[config.mk]
export PLATFORM = ihp-sg13g2
export DESIGN_NAME = hmi_setpoint_ctrl
export DESIGN_NICKNAME = d
export VERILOG_FILES = /design/src/rtl/hmi_setpoint_ctrl.sv
export SDC_FILE = /design/constraint.sdc
export NUM_CORES = 1
export LEC_CHECK = 0
export BUFFER_PORTS_ARGS = -buffer_cell sg13g2_buf_4
export CELL_PAD_IN_SITES_DETAIL_PLACEMENT = 1
export CELL_PAD_IN_SITES_GLOBAL_PLACEMENT = 1
export CORE_MARGIN = 24
export CORE_UTILIZATION = 44
export DETAILED_ROUTE_END_ITERATION = 7
export GPL_ROUTABILITY_DRIVEN = 0
export PLACE_DENSITY_LB_ADDON = 0.1
export SLEW_MARGIN = 20
export SYNTH_ARGS = -nofsm -noshare
export SYNTH_HDL_FRONTEND = slang
export SYNTH_SLANG_ARGS = --single-unit
[constraint.sdc]
create_clock -name clk_sys -period 1.9 [get_ports clk_sys]
set_input_delay 0.095 -clock clk_sys [delete_from_list [all_inputs] [get_ports clk_sys]]
set_output_delay 0.095 -clock clk_sys [all_outputs]
set_load 0.01 [all_outputs]
[src/rtl/hmi_setpoint_ctrl.sv]
// Front-panel HMI: key debounce/auto-repeat, clamped setpoint, sequential BCD conversion, muxed 7-seg scan.
// Latency: setpoint updates 1 cycle after a key event; bcd follows a setpoint change by VAL_W+3 cycles.
// No backpressure: a setpoint change during a conversion is queued and converted once the current one ends.
module hmi_setpoint_ctrl #(
    parameter int VAL_W        = 10,
    parameter int VAL_MIN      = 0,
    parameter int VAL_MAX      = 999,
    parameter int VAL_INIT     = 50,
    parameter int DIGITS       = 4,
    parameter int DEB_MS       = 20,
    parameter int REP_DELAY_MS = 500,
    parameter int REP_RATE_MS  = 100
) (
    input  logic                  clk_sys,
    input  logic                  rst_n,
    input  logic                  pluse_ms,
    input  logic [2:0]            key,
    output logic [VAL_W-1:0]      val,
    output logic [1:0]            step_sel,
    output logic [4*DIGITS-1:0]   bcd,
    output logic                  bcd_valid,
    output logic [7:0]            smg_data,
    output logic [DIGITS-1:0]     smg_scan
);

    localparam int BCD_W  = 4 * DIGITS;
    localparam int SR_W   = BCD_W + VAL_W;
    localparam int DEB_CW = $clog2(DEB_MS + 1);
    localparam int REP_CW = $clog2(REP_DELAY_MS + 1);
    localparam int EXT_W  = VAL_W + 8;
    localparam int CNT_W  = $clog2(VAL_W + 1);
    localparam int IDX_W  = (DIGITS > 1) ? $clog2(DIGITS) : 1;

    typedef enum logic [1:0] {IDLE, LOAD, SHIFT, DONE} cv_state_t;

    logic [2:0]             key_meta;
    logic [2:0]             key_sync;
    logic [2:0]             deb_lvl;
    logic [2:0][DEB_CW-1:0] deb_cnt;
    logic [2:0]             press;
    logic [1:0][REP_CW-1:0] rep_cnt;
    logic [1:0]             rep;
    logic                   up_ev;
    logic                   dn_ev;
    logic [EXT_W-1:0]       step_ext;
    logic [EXT_W-1:0]       val_ext;
    logic [EXT_W-1:0]       sum_ext;
    logic [EXT_W-1:0]       floor_ext;
    logic [VAL_W-1:0]       val_nxt;
    logic [1:0]             step_nxt;
    logic                   pending;
    cv_state_t              state;
    cv_state_t              state_nxt;
    logic [SR_W-1:0]        sr;
    logic [SR_W-1:0]        sr_adj;
    logic [SR_W-1:0]        sr_step;
    logic [CNT_W-1:0]       sh_cnt;
    logic [IDX_W-1:0]       idx;
    logic [IDX_W-1:0]       idx_nxt;
    logic [IDX_W-1:0]       msd;
    logic [3:0]             nib;
    logic [6:0]             seg_on;
    logic [7:0]             data_nxt;

    // Two-flop synchroniser; keys idle high so reset to 1.
    always_ff @(posedge clk_sys or negedge rst_n) begin
        if (!rst_n) begin
            key_meta <= 3'b111;
            key_sync <= 3'b111;
        end else begin
            key_meta <= key;
            key_sync <= key_meta;
        end
    end

    // Debounce: level flips on the DEB_MS-th consecutive differing ms sample; a 1->0 flip is a press.
    always_ff @(posedge clk_sys or negedge rst_n) begin
        if (!rst_n) begin
            deb_lvl <= 3'b111;
            deb_cnt <= '0;
            press   <= '0;
        end else begin
            press <= '0;
            if (pluse_ms) begin
                for (int k = 0; k < 3; k++) begin
                    if (key_sync[k] == deb_lvl[k]) begin
                        deb_cnt[k] <= '0;
                    end else if (deb_cnt[k] == DEB_CW'(DEB_MS - 1)) begin
                        deb_lvl[k] <= key_sync[k];
                        deb_cnt[k] <= '0;
                        press[k]   <= ~key_sync[k];
                    end else begin
                        deb_cnt[k] <= deb_cnt[k] + 1'b1;
                    end
                end
            end
        end
    end

    // Auto-repeat for up/down: count ms held since press; after the first repeat, rewind by one period.
    always_ff @(posedge clk_sys or negedge rst_n) begin
        if (!rst_n) begin
            rep_cnt <= '0;
            rep     <= '0;
        end else begin
            rep <= '0;
            for (int k = 0; k < 2; k++) begin
                if (deb_lvl[k]) begin
                    rep_cnt[k] <= '0;
                end else if (pluse_ms) begin
                    if (rep_cnt[k] == REP_CW'(REP_DELAY_MS - 1)) begin
                        rep[k]     <= 1'b1;
                        rep_cnt[k] <= REP_CW'(REP_DELAY_MS - REP_RATE_MS);
                    end else begin
                        rep_cnt[k] <= rep_cnt[k] + 1'b1;
                    end
                end
            end
        end
    end

    assign up_ev = press[0] | rep[0];
    assign dn_ev = press[1] | rep[1];

    // Clamped adjust in a widened domain so neither overflow nor underflow can wrap.
    always_comb begin
        case (step_sel)
            2'd1:    step_ext = EXT_W'(10);
            2'd2:    step_ext = EXT_W'(100);
            default: step_ext = EXT_W'(1);
        endcase
        val_ext   = EXT_W'(val);
        sum_ext   = val_ext + step_ext;
        floor_ext = EXT_W'(VAL_MIN) + step_ext;
        val_nxt   = val;
        if (up_ev && !dn_ev) begin
            val_nxt = (sum_ext > EXT_W'(VAL_MAX)) ? VAL_W'(VAL_MAX) : sum_ext[VAL_W-1:0];
        end else if (dn_ev && !up_ev) begin
            val_nxt = (val_ext < floor_ext) ? VAL_W'(VAL_MIN) : VAL_W'(val_ext - step_ext);
        end
    end

    // Step cycling; x100 only offered when the range can reach it.
    always_comb begin
        step_nxt = step_sel;
        if (press[2]) begin
            case (step_sel)
                2'd0:    step_nxt = 2'd1;
                2'd1:    step_nxt = (VAL_MAX >= 100) ? 2'd2 : 2'd0;
                default: step_nxt = 2'd0;
            endcase
        end
    end

    // Setpoint and step registers; adjust above already used the old step_sel.
    always_ff @(posedge clk_sys or negedge rst_n) begin
        if (!rst_n) begin
            val      <= VAL_W'(VAL_INIT);
            step_sel <= 2'd0;
        end else begin
            val      <= val_nxt;
            step_sel <= step_nxt;
        end
    end

    // Converter state register.
    always_ff @(posedge clk_sys or negedge rst_n) begin
        if (!rst_n) state <= IDLE;
        else        state <= state_nxt;
    end

    // Converter next state.
    always_comb begin
        state_nxt = state;
        case (state)
            IDLE:    if (pending) state_nxt = LOAD;
            LOAD:    state_nxt = SHIFT;
            SHIFT:   if (sh_cnt == CNT_W'(VAL_W - 1)) state_nxt = DONE;
            default: state_nxt = IDLE;
        endcase
    end

    // One double-dabble step: add 3 to every BCD nibble >= 5, then shift left.
    always_comb begin
        sr_adj = sr;
        for (int i = 0; i < DIGITS; i++) begin
            if (sr_adj[VAL_W+4*i +: 4] >= 4'd5)
                sr_adj[VAL_W+4*i +: 4] = sr_adj[VAL_W+4*i +: 4] + 4'd3;
        end
        sr_step = sr_adj << 1;
    end

    // Converter datapath; a change landing on the LOAD cycle keeps pending set so it reruns.
    always_ff @(posedge clk_sys or negedge rst_n) begin
        if (!rst_n) begin
            pending   <= 1'b1;
            sr        <= '0;
            sh_cnt    <= '0;
            bcd       <= '0;
            bcd_valid <= 1'b0;
        end else begin
            if (val_nxt != val)    pending <= 1'b1;
            else if (state == LOAD) pending <= 1'b0;
            case (state)
                LOAD: begin
                    sr     <= {{BCD_W{1'b0}}, val};
                    sh_cnt <= '0;
                end
                SHIFT: begin
                    sr     <= sr_step;
                    sh_cnt <= sh_cnt + 1'b1;
                end
                DONE: begin
                    bcd       <= sr[SR_W-1:VAL_W];
                    bcd_valid <= 1'b1;
                end
                default: ;
            endcase
        end
    end

    // Display next digit: index, leading-zero blanking, segment decode, dp.
    always_comb begin
        idx_nxt = (idx == IDX_W'(DIGITS - 1)) ? '0 : idx + 1'b1;
        msd = '0;
        for (int i = 0; i < DIGITS; i++) begin
            if (bcd[4*i +: 4] != 4'd0) msd = IDX_W'(i);
        end
        nib = bcd[{idx_nxt, 2'b00} +: 4];
        case (nib)
            4'd0:    seg_on = 7'h3F;
            4'd1:    seg_on = 7'h06;
            4'd2:    seg_on = 7'h5B;
            4'd3:    seg_on = 7'h4F;
            4'd4:    seg_on = 7'h66;
            4'd5:    seg_on = 7'h6D;
            4'd6:    seg_on = 7'h7D;
            4'd7:    seg_on = 7'h07;
            4'd8:    seg_on = 7'h7F;
            4'd9:    seg_on = 7'h6F;
            default: seg_on = 7'h00;
        endcase
        if (!bcd_valid) begin
            data_nxt = 8'hFF;
        end else begin
            data_nxt[7]   = ~(32'(idx_nxt) == 32'(step_sel));
            data_nxt[6:0] = (idx_nxt > msd) ? 7'h7F : ~seg_on;
        end
    end

    // Scan and segment registers move together on each ms tick so no digit ghosts.
    always_ff @(posedge clk_sys or negedge rst_n) begin
        if (!rst_n) begin
            idx      <= '0;
            smg_scan <= ~DIGITS'(1);
            smg_data <= 8'hFF;
        end else if (pluse_ms) begin
            idx      <= idx_nxt;
            smg_scan <= ~(DIGITS'(1) << idx_nxt);
            smg_data <= data_nxt;
        end
    end

endmodule

# Yosys cells after proc, flatten, opt, wreduce, memory -nomap -nowiden
# Memory sizes are Yosys's and may differ from the RTL's.
# Index checks and enable logic that the tools add are counted.
dict set report totals {
  in_bits 6
  elab_cells 141
  regBits 123
  mem_count 1
  rom_bits 112
}
# memory words word_bits read_ports rd_ports_with_merged_regs write_ports line_no
set memory_table {}
lappend memory_table {{(name not given)} 16 7 1 0 0 230} ;# case (nib)
dict set report classes {
  mux 48
  reduce_logical 17
  bitwise_logic 11
  shifts 2
  n_addsub 13
  magnitude_cmp 7
  n_eq_ne 19
}
# cell n
set ops {}
lappend ops {{$mux 9} 6}
lappend ops {{$pmux 26 s2} 1}
lappend ops {{$mux 10} 4}
lappend ops {{$mux 5} 6}
lappend ops {{$add 10x18->18} 1}
lappend ops {{$add 9x1->9 const B} 2}
lappend ops {{$eq 9x9->1 const B} 2}
lappend ops {{$gt 18x10->1 const B} 1}
lappend ops {{$lt 10x18->1} 1}
lappend ops {{$ge 4x3->1 const B} 4}
lappend ops {{$shiftx 16x5->4} 1}
lappend ops {{$add 5x1->5 const B} 3}
lappend ops {{$eq 5x5->1 const B} 3}
lappend ops {{$mux 1} 15}
lappend ops {{$pmux 7 s2} 1}
lappend ops {{$add 4x2->4 const B} 3}
lappend ops {{$mux 4} 3}
lappend ops {{$reduce_bool 4->1} 3}
lappend ops {{$mux 2} 5}
lappend ops {{$ne 10x10->1} 1}
lappend ops {{$sub 10x10->10} 1}
lappend ops {{$reduce_and 3->1} 3}
lappend ops {{$eq 2x2->1 const B} 4}
lappend ops {{$mux 8} 1}
lappend ops {{24 further kinds} 42}

# Depth between registers and ports, before layout
# Gate-level depths: netlist of run 1.
dict set report logic_depth {
  word_depth 8
  ltp_mapped 13
}

# Least setup slack after synthesis of run 1
# No wires, ideal clock.
dict set report synth_timing {
  path_kind {register to register}
  start {reg step_sel[1]}
  end {reg pending}
  synth_period_minus_slack_ns 1.840
  n_path_buf 2
  setup_slack_ns 0.060
  arrival_ns 1.720
  path_stages_with_launch 12
  cell_sequence {dfrbpq_1 nor2b_2 buf_8 o21ai_1 buf_4 a221oi_1 o21ai_1 a221oi_1 a21oi_2 a221oi_1 xnor2_1 and4_1}
}
dict set report synth_between {
  elab_chain_cells 8
  word_cells_on_any_way 14
  cone_classes {2 x add/sub; 2 x order compare; 3 x eq/ne; 6 x mux; 1 x reduce/logical}
}
# item line_no
set synth_rtl {}
lappend synth_rtl {{start: declaration} 19} ;# output logic [1:0] step_sel,
lappend synth_rtl {{start signal: assignment} 162} ;# step_sel <= step_nxt;
lappend synth_rtl {{$eq 2x2->1 or $eq 2x1->1 (tied branches)} 127} ;# case (step_sel)
lappend synth_rtl {{$pmux 7 s2 *} 127}
lappend synth_rtl {{$add 10x18->18, or another cell as far along} 133} ;# sum_ext = val_ext + step_ext;
lappend synth_rtl {{$gt 18x10->1 or $mux 10 (tied branches)} {137, 139}}
lappend synth_rtl {{$mux 10 (on tied branches)} {137, 138}}
lappend synth_rtl {{$mux 10 *} 136} ;# if (up_ev && !dn_ev) begin
lappend synth_rtl {{$ne 10x10->1 *} 202} ;# if (val_nxt != val) pending <= 1'b1;
lappend synth_rtl {{$mux 1 or $reduce_bool 2->1 (tied branches)} n/a}
lappend synth_rtl {{end signal: assignment} 196} ;# pending <= 1'b1;
lappend synth_rtl {{end signal: assignment} 202}
lappend synth_rtl {{end signal: assignment} 203} ;# else if (state == LOAD) pending <= 1'b0;
lappend synth_rtl {{end: declaration} 51} ;# logic pending;
# Every way passes the cells marked *; elsewhere a longest branch is shown, timed or not.
# A chain may end at the register's enable or synchronous reset.

# Final worst setup path of run 1
# Same ends and word-level chain as after synthesis.

==> results of run 1 <==
[final cells by class]
| type | count | share of cell area, % |
|---|---|---|
| Sequential cell | 123 | 38.6 |
| Inverter | 53 | 1.88 |
| Clock inverter | 5 | 0.174 |
| Clock buffer | 49 | 9.62 |
| Multi-Input combinational cell | 619 | 39.0 |
| Timing Repair Buffer | 177 | 10.8 |
[worst max path at each step]
stage,to,depth (start not counted),from
after floorplan,pending$_DFFE_PN1P_,11,step_sel[1]$_DFFE_PN0P_
after global placement,pending$_DFFE_PN1P_,10,step_sel[1]$_DFFE_PN0P_
after detailed placement,pending$_DFFE_PN1P_,10,step_sel[1]$_DFFE_PN0P_
after CTS,pending$_DFFE_PN1P_,10,step_sel[1]$_DFFE_PN0P_
after global routing,pending$_DFFE_PN1P_,9,step_sel[1]$_DFFE_PN0P_
final,pending$_DFFE_PN1P_,9,step_sel[1]$_DFFE_PN0P_
[cells by family (layout without fill, tap and decap cells)]
family	Yosys count	count (layout)
XOR/XNOR	32	32
AO/OA/AOI/OAI	235	235
flip-flops	123	123
multiplexers	19	19
AND/OR/NAND/NOR	333	333
buffers and inverters	123	284
[where the power goes]
part           internal [µW]  total (µW)  switching, µW
Combinational           1060        2260           1200
Clock                   2500        3520           1020
Sequential              4420        4840            421
Total                   7980       10600           2640
[worst reg2reg max path, stage delays in order (launching register included)]
cell and delay, ns:
dfrbpq_2 0.20, nor2b_2 0.14, o21ai_1 0.15, a221oi_1 0.30
o21ai_1 0.12, a221oi_1 0.21, a21oi_2 0.14, a221oi_1 0.22
xnor2_1 0.14, and4_1 0.15
[per-layer routing]
| metal | share of wire (%) | vias to the layer above |
|---|---|---|
| Metal1 | - | 3406 |
| Metal2 | 55 | 3218 |
| Metal3 | 42 | 144 |
| Metal4 | 2.7 | 0 |
| Metal5 | 0 | - |
[through the flow]
step | hold slack (ns) | cells | utilization [%] | TNS [ns] | cell area, µm²
finish | 0.111 | 1026 | 54.6 | 0 | 15600
global route | 0.117 | 1026 | 54.6 | -0.468 | 15600
CTS | 0.113 | 1013 | 54.1 | 0 | 15500
floorplan | 0.146 | 865 | - | 0 | 13100
global placement | 0.186 | 950 | 48.4 | 0 | 13900
detailed placement | 0.186 | 950 | 48.4 | -0.0370 | 13900
[registers in the layout (all words and copies together), names as in the netlist]
name	count
step_sel	2
pending	1
state	2
sr	26
key_meta	3
sh_cnt	4
val	10
smg_scan	4
rep	2
bcd_valid	1
bcd	16
deb_cnt	15
press	3
deb_lvl	3
smg_data	8
idx	2
rep_cnt	18
key_sync	3
[cell usage after synthesis (2+ instances only)]
library cell	number	share of area (%)
o21ai_1	138	9.6
dfrbpq_1	123	46
nand2_1	78	4.3
nor2_1	72	4.0
buf_1	51	2.8
inv_1	50	2.1
a21oi_1	44	3.1
nand3_1	31	2.1
and2_1	27	1.9
nand2b_1	27	1.9
nor3_1	23	1.6
nor2b_1	21	1.5
a22oi_1	20	1.7
xnor2_1	20	2.2
a21o_1	18	1.7
mux2_1	14	1.9
a221oi_1	13	1.4
nand4_1	13	1.1
xor2_1	12	1.3
nor4_1	11	0.92
nand3b_1	8	0.78
buf_2	7	0.49
buf_4	7	0.78
or2_1	7	0.49
and3_1	4	0.39
buf_8	4	0.72
mux4_1	4	1.2
inv_2	3	0.17
nor2b_2	3	0.29
a21oi_2	2	0.22
and4_1	2	0.22
or3_1	2	0.19
or4_1	2	0.22
[timing repair]
action                     in CTS  in global routing
hold endpoints to repair        5                  0
pin swaps                       3                 13
setup buffers                   5                 13
gates resized for setup         0                 13
hold buffers                    4                  0
setup endpoints to repair       2                  5
==> out/metrics.csv, run 1 <==
stage,metric,value,unit
floorplan,io_pins,47,
placement,io_buffers,46,
yosys,syn_nets,871,
worst_setup_path,required,2.15,ns
yosys,ys_seq_area_share,46.1,%
layout,final_cell_mix,"138 x o21ai_1, 119 x dfrbpq_1, 119 x buf_1",
worst_setup_path,crit_path_start_kind,flip-flop,
global_routing,antenna_found_initial,0,
worst_setup_path,critPathBufInv,0,
global_routing,use_metal3,12.0,%
status,outcome,finished with violations,
sta,setup_viol,0,
global_routing,use_metal2,21.0,%
route,ant_nets,0,
route,via_count,6768,
worst_setup_path,crit_type,reg -> reg,
route,avgViaCountPerCell,6.60,
sta,relSlewSlack,82.8,%
yosys,synthMuxAreaShare,3.26,%
floorplan,coreArea,28700,µm²
clock_tree,path_clk_slew,0.03,ns
route,drt-metal2-wl,16100,µm
power,power.density,679,nW/µm²
power,p_total,10600,µW
clock_tree,cts_buffers,49,
worst_setup_path,arrival,2.14,ns
worst_setup_path,end_kind,flip-flop,
sta,rsz0062_at_grt,true,
clock_tree,ctsLongestPathBuffers,3,
power,peakVddDrop,29800,µV
worst_setup_path,slowest_stage,a221oi_1,
sta,hold_viol,0,
clock_tree,clock_sinks,123,
clock_tree,tritoncts,built,
yosys,synth_cells,865,
worst_setup_path,r2r_start,step_sel[1]$_DFFE_PN0P_,
global_routing,busiest_layer,Metal2,
sta,timing.final.crit_share,99.8,%
hold_path,min_path_type,in -> async,
placement,dp_hpwl,21700,µm
yosys,synth_xor_xnor_area_share,3.55,%
route,drtIter0Drc,347,
sta,max_clock_freq,527,MHz
floorplan,row_count,44,
layout,multiInputGateArea,6100,µm²
yosys,netlist_area,13100,µm²
yosys,synth_compound_area_share,17.7,%
worst_setup_path,crit_chain,"nor2b_2, o21ai_1, a221oi_1, o21ai_1, a221oi_1, a21oi_2, a221oi_1, xnor2_1, and4_1",
route,wl_metal3,12200,µm
flow_run,maxCapViolations,0,
route,drt-total-wl,29200,µm
placement,dpl_worst_slack,-0.0370,ns
layout,seqCellArea,6030,µm²
worst_setup_path,cp_top_family,compound AO/OA/AOI/OAI gates,
sta,clock-skew-final,0.00535,ns
clock_tree,root_buffer,buf_8,
layout,area_growth,19.6,%
layout,fillers,1917,
floorplan,die_h,220,µm
global_routing,use_metal4,0.209,%
yosys,synth_comb_area_leader,simple AND/OR/NAND/NOR gates,
sta,drv_slew,0,
yosys,ys_warn_count,1,
route,firstDrtPassIters,4,
sta,min_period,1.90,ns
global_routing,grt_pass1_wl,46300,µm
clock_tree,cts_htree_levels,5,
clock_tree,clock_latency,0.37,ns
floorplan,die-width,220,µm
floorplan,n_tap_cell,0,
sta,tightest_slew,0.432,ns
worst_setup_path,rr_worst_depth,9,
floorplan,dieArea,48600,µm²
route,wl_metal4,800,µm
layout,n_antenna_cell,0,
worst_setup_path,cp_slowest_stage_delay,0.30,ns
power,leakagePower,0.820,µW
yosys,synth-main-ff-cell,dfrbpq_1,
layout,final_common_cell,o21ai_1,
yosys,ys_types,37,
route,drcViolationCount,0,
route,wl_per_cell,28.4,µm
global_routing,overflow,0,
worst_setup_path,r2r_end,pending$_DFFE_PN1P_,
layout,nNetsFinal,1029,
worst_setup_path,critPathMaxFanout,5,
status,violations,fanout limit,
yosys,avgSynthCellArea,15.1,µm²
sta,setup_ws,0.00374,ns
layout,drive_above_1_share,11.7,%
yosys,ys_ff_latch,123,
floorplan,start_util,45.7,%
yosys,synthSimpleGateAreaFrac,22.0,%
global_routing,grt_pass1_vias,7014,
global_routing,grt_use_total,8.06,%
sta,drv_fanout,1,
worst_setup_path,path_common_cell,a221oi_1,
worst_setup_path,regToRegSetupSlack,0.004,ns
global_routing,grt_max_degree,17,
(Power assumes the default switching activity.)
==> run 2: changes to the inputs <==
Settings changed: BUFFER_PORTS_ARGS -buffer_cell sg13g2_buf_4 to not set, CORE_UTILIZATION 44 to 35, DONT_BUFFER_PORTS set to 1.
==> run 2 against run 1 <==
The run ends with hold timing, fanout limit unresolved; hold slack got worse by 0.15 ns; combinational power fell by 14%; highest routed layer unchanged; total power fell by 2.7%; largest cell class unchanged; fmax rose by 4.2%; cell area fell by 4.2%.
==> out/metrics.csv, run 2 (synthesized netlist as in run 1, its figures left out) <==
stage,metric,value,unit
floorplan,coreArea,36500,µm²
sta,hold_ws,-0.0377,ns
status,outcome,finished with violations,
floorplan,start_util,35.9,%
layout,area_growth,14.5,%
clock_tree,root_buffer,buf_8,
route,wl_metal3,12800,µm
power,leakagePower,1.35,µW
floorplan,dieArea,58200,µm²
worst_setup_path,crit_chain,"nor2b_2, buf_1, o21ai_1, a21o_1, o21ai_1, a221oi_1, nor2b_1, nand4_1, nor4_1, and4_1",
layout,multiInputGateArea,6100,µm²
clock_tree,cts_buffers,49,
clock_tree,clock_latency,0.37,ns
global_routing,grt_use_total,6.52,%
worst_setup_path,r2r_end,pending$_DFFE_PN1P_,
route,drcViolationCount,0,
layout,fillers,2525,
global_routing,overflow,0,
floorplan,die-width,241,µm
global_routing,grt_max_degree,124,
floorplan,die_h,241,µm
global_routing,grt_pass1_wl,44800,µm
sta,setup_viol,0,
placement,dp_hpwl,20100,µm
worst_setup_path,cp_slowest_stage_delay,0.21,ns
sta,hold_viol,39,
global_routing,antenna_found_initial,0,
power,power.density,689,nW/µm²
power,peakVddDrop,11400,µV
worst_setup_path,path_common_cell,o21ai_1,
flow_run,maxCapViolations,0,
worst_setup_path,critPathMaxFanout,7,
worst_setup_path,regToRegSetupSlack,0.08,ns
route,wl_per_cell,29.8,µm
floorplan,io_pins,47,
route,drt-metal2-wl,15600,µm
power,p_total,10300,µW
worst_setup_path,crit_path_start_kind,flip-flop,
clock_tree,path_clk_slew,0.03,ns
hold_path,min_path_type,in -> async,
clock_tree,clock_sinks,123,
worst_setup_path,end_kind,flip-flop,
route,drtIter0Drc,254,
route,firstDrtPassIters,4,
sta,rsz0062_at_grt,true,
floorplan,n_tap_cell,0,
route,avgViaCountPerCell,6.62,
sta,min_period,1.82,ns
layout,seqCellArea,6030,µm²
route,ant_nets,0,
sta,clock-skew-final,0.00596,ns
sta,tightest_slew,0.355,ns
worst_setup_path,arrival,2.07,ns
worst_setup_path,r2r_start,step_sel[1]$_DFFE_PN0P_,
route,drt-total-wl,28800,µm
layout,largest_reg_flops,26,
sta,drv_slew,0,
worst_setup_path,crit_type,reg -> reg,
route,top_layer_used,Metal4,
status,violations,"hold timing, fanout limit",
layout,final_cell_mix,"138 x o21ai_1, 121 x dfrbpq_1, 101 x buf_1",
clock_tree,ctsLongestPathBuffers,3,
clock_tree,cts_htree_levels,5,
sta,relSlewSlack,85.9,%
sta,drv_fanout,3,
placement,placed_cell_area,13000,µm²
layout,reg_top3,"sr x26, rep_cnt x18, bcd x16",
layout,drive_above_1_share,7.86,%
layout,n_antenna_cell,0,
sta,timing.final.crit_share,95.8,%
layout,nNetsFinal,970,
layout,final_area,15000,µm²
layout,largest_register,sr,
global_routing,grt_pass1_vias,6690,
worst_setup_path,slowest_stage,dfrbpq_2,
floorplan,row_count,50,
layout,final_common_cell,o21ai_1,
worst_setup_path,rr_worst_depth,10,
worst_setup_path,required,2.15,ns
route,wl_metal4,398,µm
clock_tree,tritoncts,built,
layout,utilization,41.1,%
placement,io_buffers,0,
route,via_count,6399,
sta,max_clock_freq,550,MHz
[run 2: where the power goes]
part           switching [µW]  internal, µW  total, µW
Clock                    1020          2500       3520
Sequential                440          4420       4860
Combinational            1090           855       1950
Total                    2550          7770      10300
[run 2: final cells by class]
class | count | share of cell area, %
multi-input cells | 619 | 40.7
flip-flops and latches | 123 | 40.2
clock buffers | 49 | 10.0
repair buffers | 118 | 6.88
inverters | 53 | 1.96
clock inverters | 5 | 0.182
[run 2: worst max-delay path by stage]
| stage | start | end | cells after the start |
|---|---|---|---|
| final | step_sel[1]$_DFFE_PN0P_ | pending$_DFFE_PN1P_ | 10 |
| after global routing | step_sel[1]$_DFFE_PN0P_ | pending$_DFFE_PN1P_ | 10 |
| after CTS | step_sel[0]$_DFFE_PN0P_ | pending$_DFFE_PN1P_ | 10 |
| after detailed placement | step_sel[1]$_DFFE_PN0P_ | val[0]$_DFF_PN0_ | 11 |
| after global placement | step_sel[1]$_DFFE_PN0P_ | pending$_DFFE_PN1P_ | 10 |
| after floorplan | step_sel[1]$_DFFE_PN0P_ | pending$_DFFE_PN1P_ | 11 |
[run 2: repair_timing]
action                                 CTS  global route
gates cloned                             0             0
resized for setup                        1            10
setup buffers                            5            14
pin swaps                                4            12
endpoints found under the hold margin   98            84
hold buffers                             5             2
setup endpoints to repair                3             4
[run 2: critical path: cells and delay by family, from the launching register on]
family          cells  cell delay, ns
compound gates      4            0.69
simple gates        5            0.73
buf+inv             1            0.08
flops               1            0.21
[run 2: metal layers]
| metal | GRT usage [%] | up-vias |
|---|---|---|
| Metal1 | - | 3278 |
| Metal3 | 10.7 | 72 |
| Metal2 | 15.9 | 3049 |
| Metal5 | 0 | - |
| Metal4 | 0 | 0 |
[run 2: through the flow]
step,TNS [ns],worst slack [ns],instances
global placement,0,0.0581,881
finish,0,0.0805,967
global route,-0.0533,-0.0290,967
floorplan,0,0.0596,865
CTS,0,0.00847,945
detailed placement,-0.0490,-0.0261,881
==> run 3: changes to the inputs <==
==> constraint.sdc (replaced) <==
create_clock -name clk_sys -period 1.9 [get_ports clk_sys]
set_input_delay 0.38 -clock clk_sys [delete_from_list [all_inputs] [get_ports clk_sys]]
set_output_delay 0.38 -clock clk_sys [all_outputs]
set_load 0.01 [all_outputs]
==> run 3 against run 2 <==
The run ends with fanout limit unresolved; final cell count is 2.3% lower; combinational power down 4%; via count shrank 2.3%; flip-flop and latch count stayed put; worst setup slack lost 0.0074 ns; sequential power hardly changed; count of clock-buffer cells in the layout did not move; register-to-register slack about the same; cell area decreased by 1.9%; critical path depth rose by 1; core utilization fell by 0.80 points; largest cell class unchanged; highest routed layer unchanged.
==> out/metrics.csv, run 3 (synthesized netlist as in run 1, its figures left out) <==
stage,metric,value,unit
global_routing,grt_use_total,6.45,%
placement,placed_cell_area,13000,µm²
route,ant_nets,0,
floorplan,coreArea,36500,µm²
layout,final_cell_mix,"138 x o21ai_1, 118 x dfrbpq_1, 84 x buf_1",
worst_setup_path,crit_chain,"buf_4, o21ai_1, buf_2, o21ai_1, o21ai_1, a221oi_1, a21oi_2, buf_1, buf_1, a221oi_1, and4_1",
layout,n_antenna_cell,0,
sta,setup_viol,0,
placement,dpl_worst_slack,-0.0685,ns
route,drcViolationCount,0,
route,drtIter0Drc,328,
layout,final_common_cell,o21ai_1,
power,net-switching-power,2500,µW
sta,min_period,1.83,ns
worst_setup_path,path_common_cell,o21ai_1,
floorplan,die-width,241,µm
route,wl_per_cell,29.5,µm
floorplan,io_pins,47,
power,peakVddDrop,7860,µV
layout,final_area,14700,µm²
sta,timing.final.crit_share,96.2,%
clock_tree,clock_latency,0.37,ns
floorplan,dieArea,58200,µm²
power,power_frac_comb,18.3,%
worst_setup_path,cp_slowest_stage_delay,0.23,ns
global_routing,antenna_found_initial,0,
floorplan,n_tap_cell,0,
power,intPower,7760,µW
floorplan,start_util,35.9,%
layout,largest_reg_flops,26,
clock_tree,clock_sinks,123,
power,swShare,24.4,%
global_routing,overflow,0,
sta,clock-skew-final,0.00647,ns
status,violations,fanout limit,
sta,tightest_slew,0.453,ns
clock_tree,path_clk_slew,0.03,ns
clock_tree,ctsLongestPathBuffers,3,
clock_tree,tritoncts,built,
route,avgViaCountPerCell,6.62,
layout,drive_above_1_share,8.57,%
layout,fillers,2564,
route,wl_metal4,370,µm
sta,drv_slew,0,
floorplan,row_count,50,
global_routing,grt_pass1_vias,6676,
route,wl_metal3,12900,µm
placement,dp_hpwl,19800,µm
worst_setup_path,end_kind,flip-flop,
power,seqPwrFrac,47.4,%
clock_tree,cts_htree_levels,5,
route,drt-total-wl,27800,µm
clock_tree,hold_buffers,0,
layout,nNetsFinal,948,
power,leakagePower,1.35,µW
sta,fin_tns_setup,0,ns
sta,setup_ws,0.0731,ns
power,pwr-share-clk,34.3,%
sta,max_clock_freq,547,MHz
worst_setup_path,arrival,2.07,ns
route,firstDrtPassIters,5,
sta,drv_fanout,1,
sta,hold_viol,0,
global_routing,grt_max_degree,124,
worst_setup_path,critPathMaxFanout,6,
layout,largest_register,sr,
flow_run,maxCapViolations,0,
layout,area_growth,12.3,%
route,via_count,6255,
power,power.density,698,nW/µm²
worst_setup_path,slowest_stage,dfrbpq_1,
global_routing,grt_pass1_wl,44500,µm
layout,utilization,40.3,%
worst_setup_path,crit_type,reg -> reg,
worst_setup_path,crit_path_start_kind,flip-flop,
hold_path,min_path_type,in -> reg,
layout,reg_top3,"sr x26, rep_cnt x18, bcd x16",
route,drt-metal2-wl,14500,µm
clock_tree,root_buffer,buf_8,
placement,io_buffers,0,
worst_setup_path,required,2.15,ns
floorplan,die_h,241,µm
status,outcome,finished with violations,
clock_tree,cts_buffers,49,
sta,relSlewSlack,81.9,%
[run 3: changes by cell type in the layout (fill, tap and decap cells not counted), sizes merged]
cell / change
buf: -17
dlygate4sd3: -5
[run 3: path summary, 6_finish.rpt]
path	depth (start not counted)	from	endpoint	slack, ns
max	11	val[2]$_DFF_PN0_	pending$_DFFE_PN1P_	0.07
min	1	key[0]	key_meta[0]$_DFF_PN1_	0.06
max reg2reg	11	val[2]$_DFF_PN0_	pending$_DFFE_PN1P_	0.07
min reg2reg	0	key_meta[2]$_DFF_PN1_	key_sync[2]$_DFF_PN1_	0.20
max in group asynchronous	0	rst_n	sr[10]$_DFFE_PN0P_	1.61
min in group asynchronous	0	rst_n	bcd[4]$_DFFE_PN0P_	0.13
[run 3: cell type report]
type	count	area [µm²]	share of cell area (%)
Clock inverter	5	27.2	0.185
Multi-Input combinational cell	619	6100	41.5
Timing Repair Buffer	96	729	4.96
Clock buffer	49	1500	10.2
Inverter	53	294	2.00
Sequential cell	123	6030	41.1
[run 3: critical path, delay by kind of cell, from the launching register on]
kind | cells | cell delay, ns
AO/OA/AOI/OAI | 6 | 0.83
buffers and inverters | 4 | 0.47
flip-flops | 1 | 0.23
AND/OR/NAND/NOR | 1 | 0.18
[run 3: per-stage QoR]
step	power, µW	cells	hold WS [ns]
final	10300	945	0.0596
after global routing	10800	945	0.00981
after CTS	10300	935	0.0279
after detailed placement	6790	879	0.185
after global placement	6710	879	0.187
after floorplan	6270	865	0.184
[run 3: power by group through the flow]
| stage | sequential, µW | combinational, µW | clock [µW] |
|---|---|---|---|
| detailed placement | 4900 | 1890 | 0 |
| CTS | 4880 | 1900 | 3570 |
| global route | 4940 | 2130 | 3720 |
| global placement | 4870 | 1830 | 0 |
| finish | 4860 | 1880 | 3520 |
| floorplan | 4660 | 1610 | 0 |
[run 3: layer usage]
metal	up-vias	track usage, %	share of wire, %
Metal5	-	0	0
Metal4	0	0.0672	1.3
Metal3	62	10.6	46
Metal2	2968	15.6	52
Metal1	3225	-	-
[run 3: repair_timing]
action | CTS | global route
pin swaps | 2 | 15
setup endpoints to repair | 2 | 4
gates resized for setup | 1 | 17
setup buffers | 2 | 10
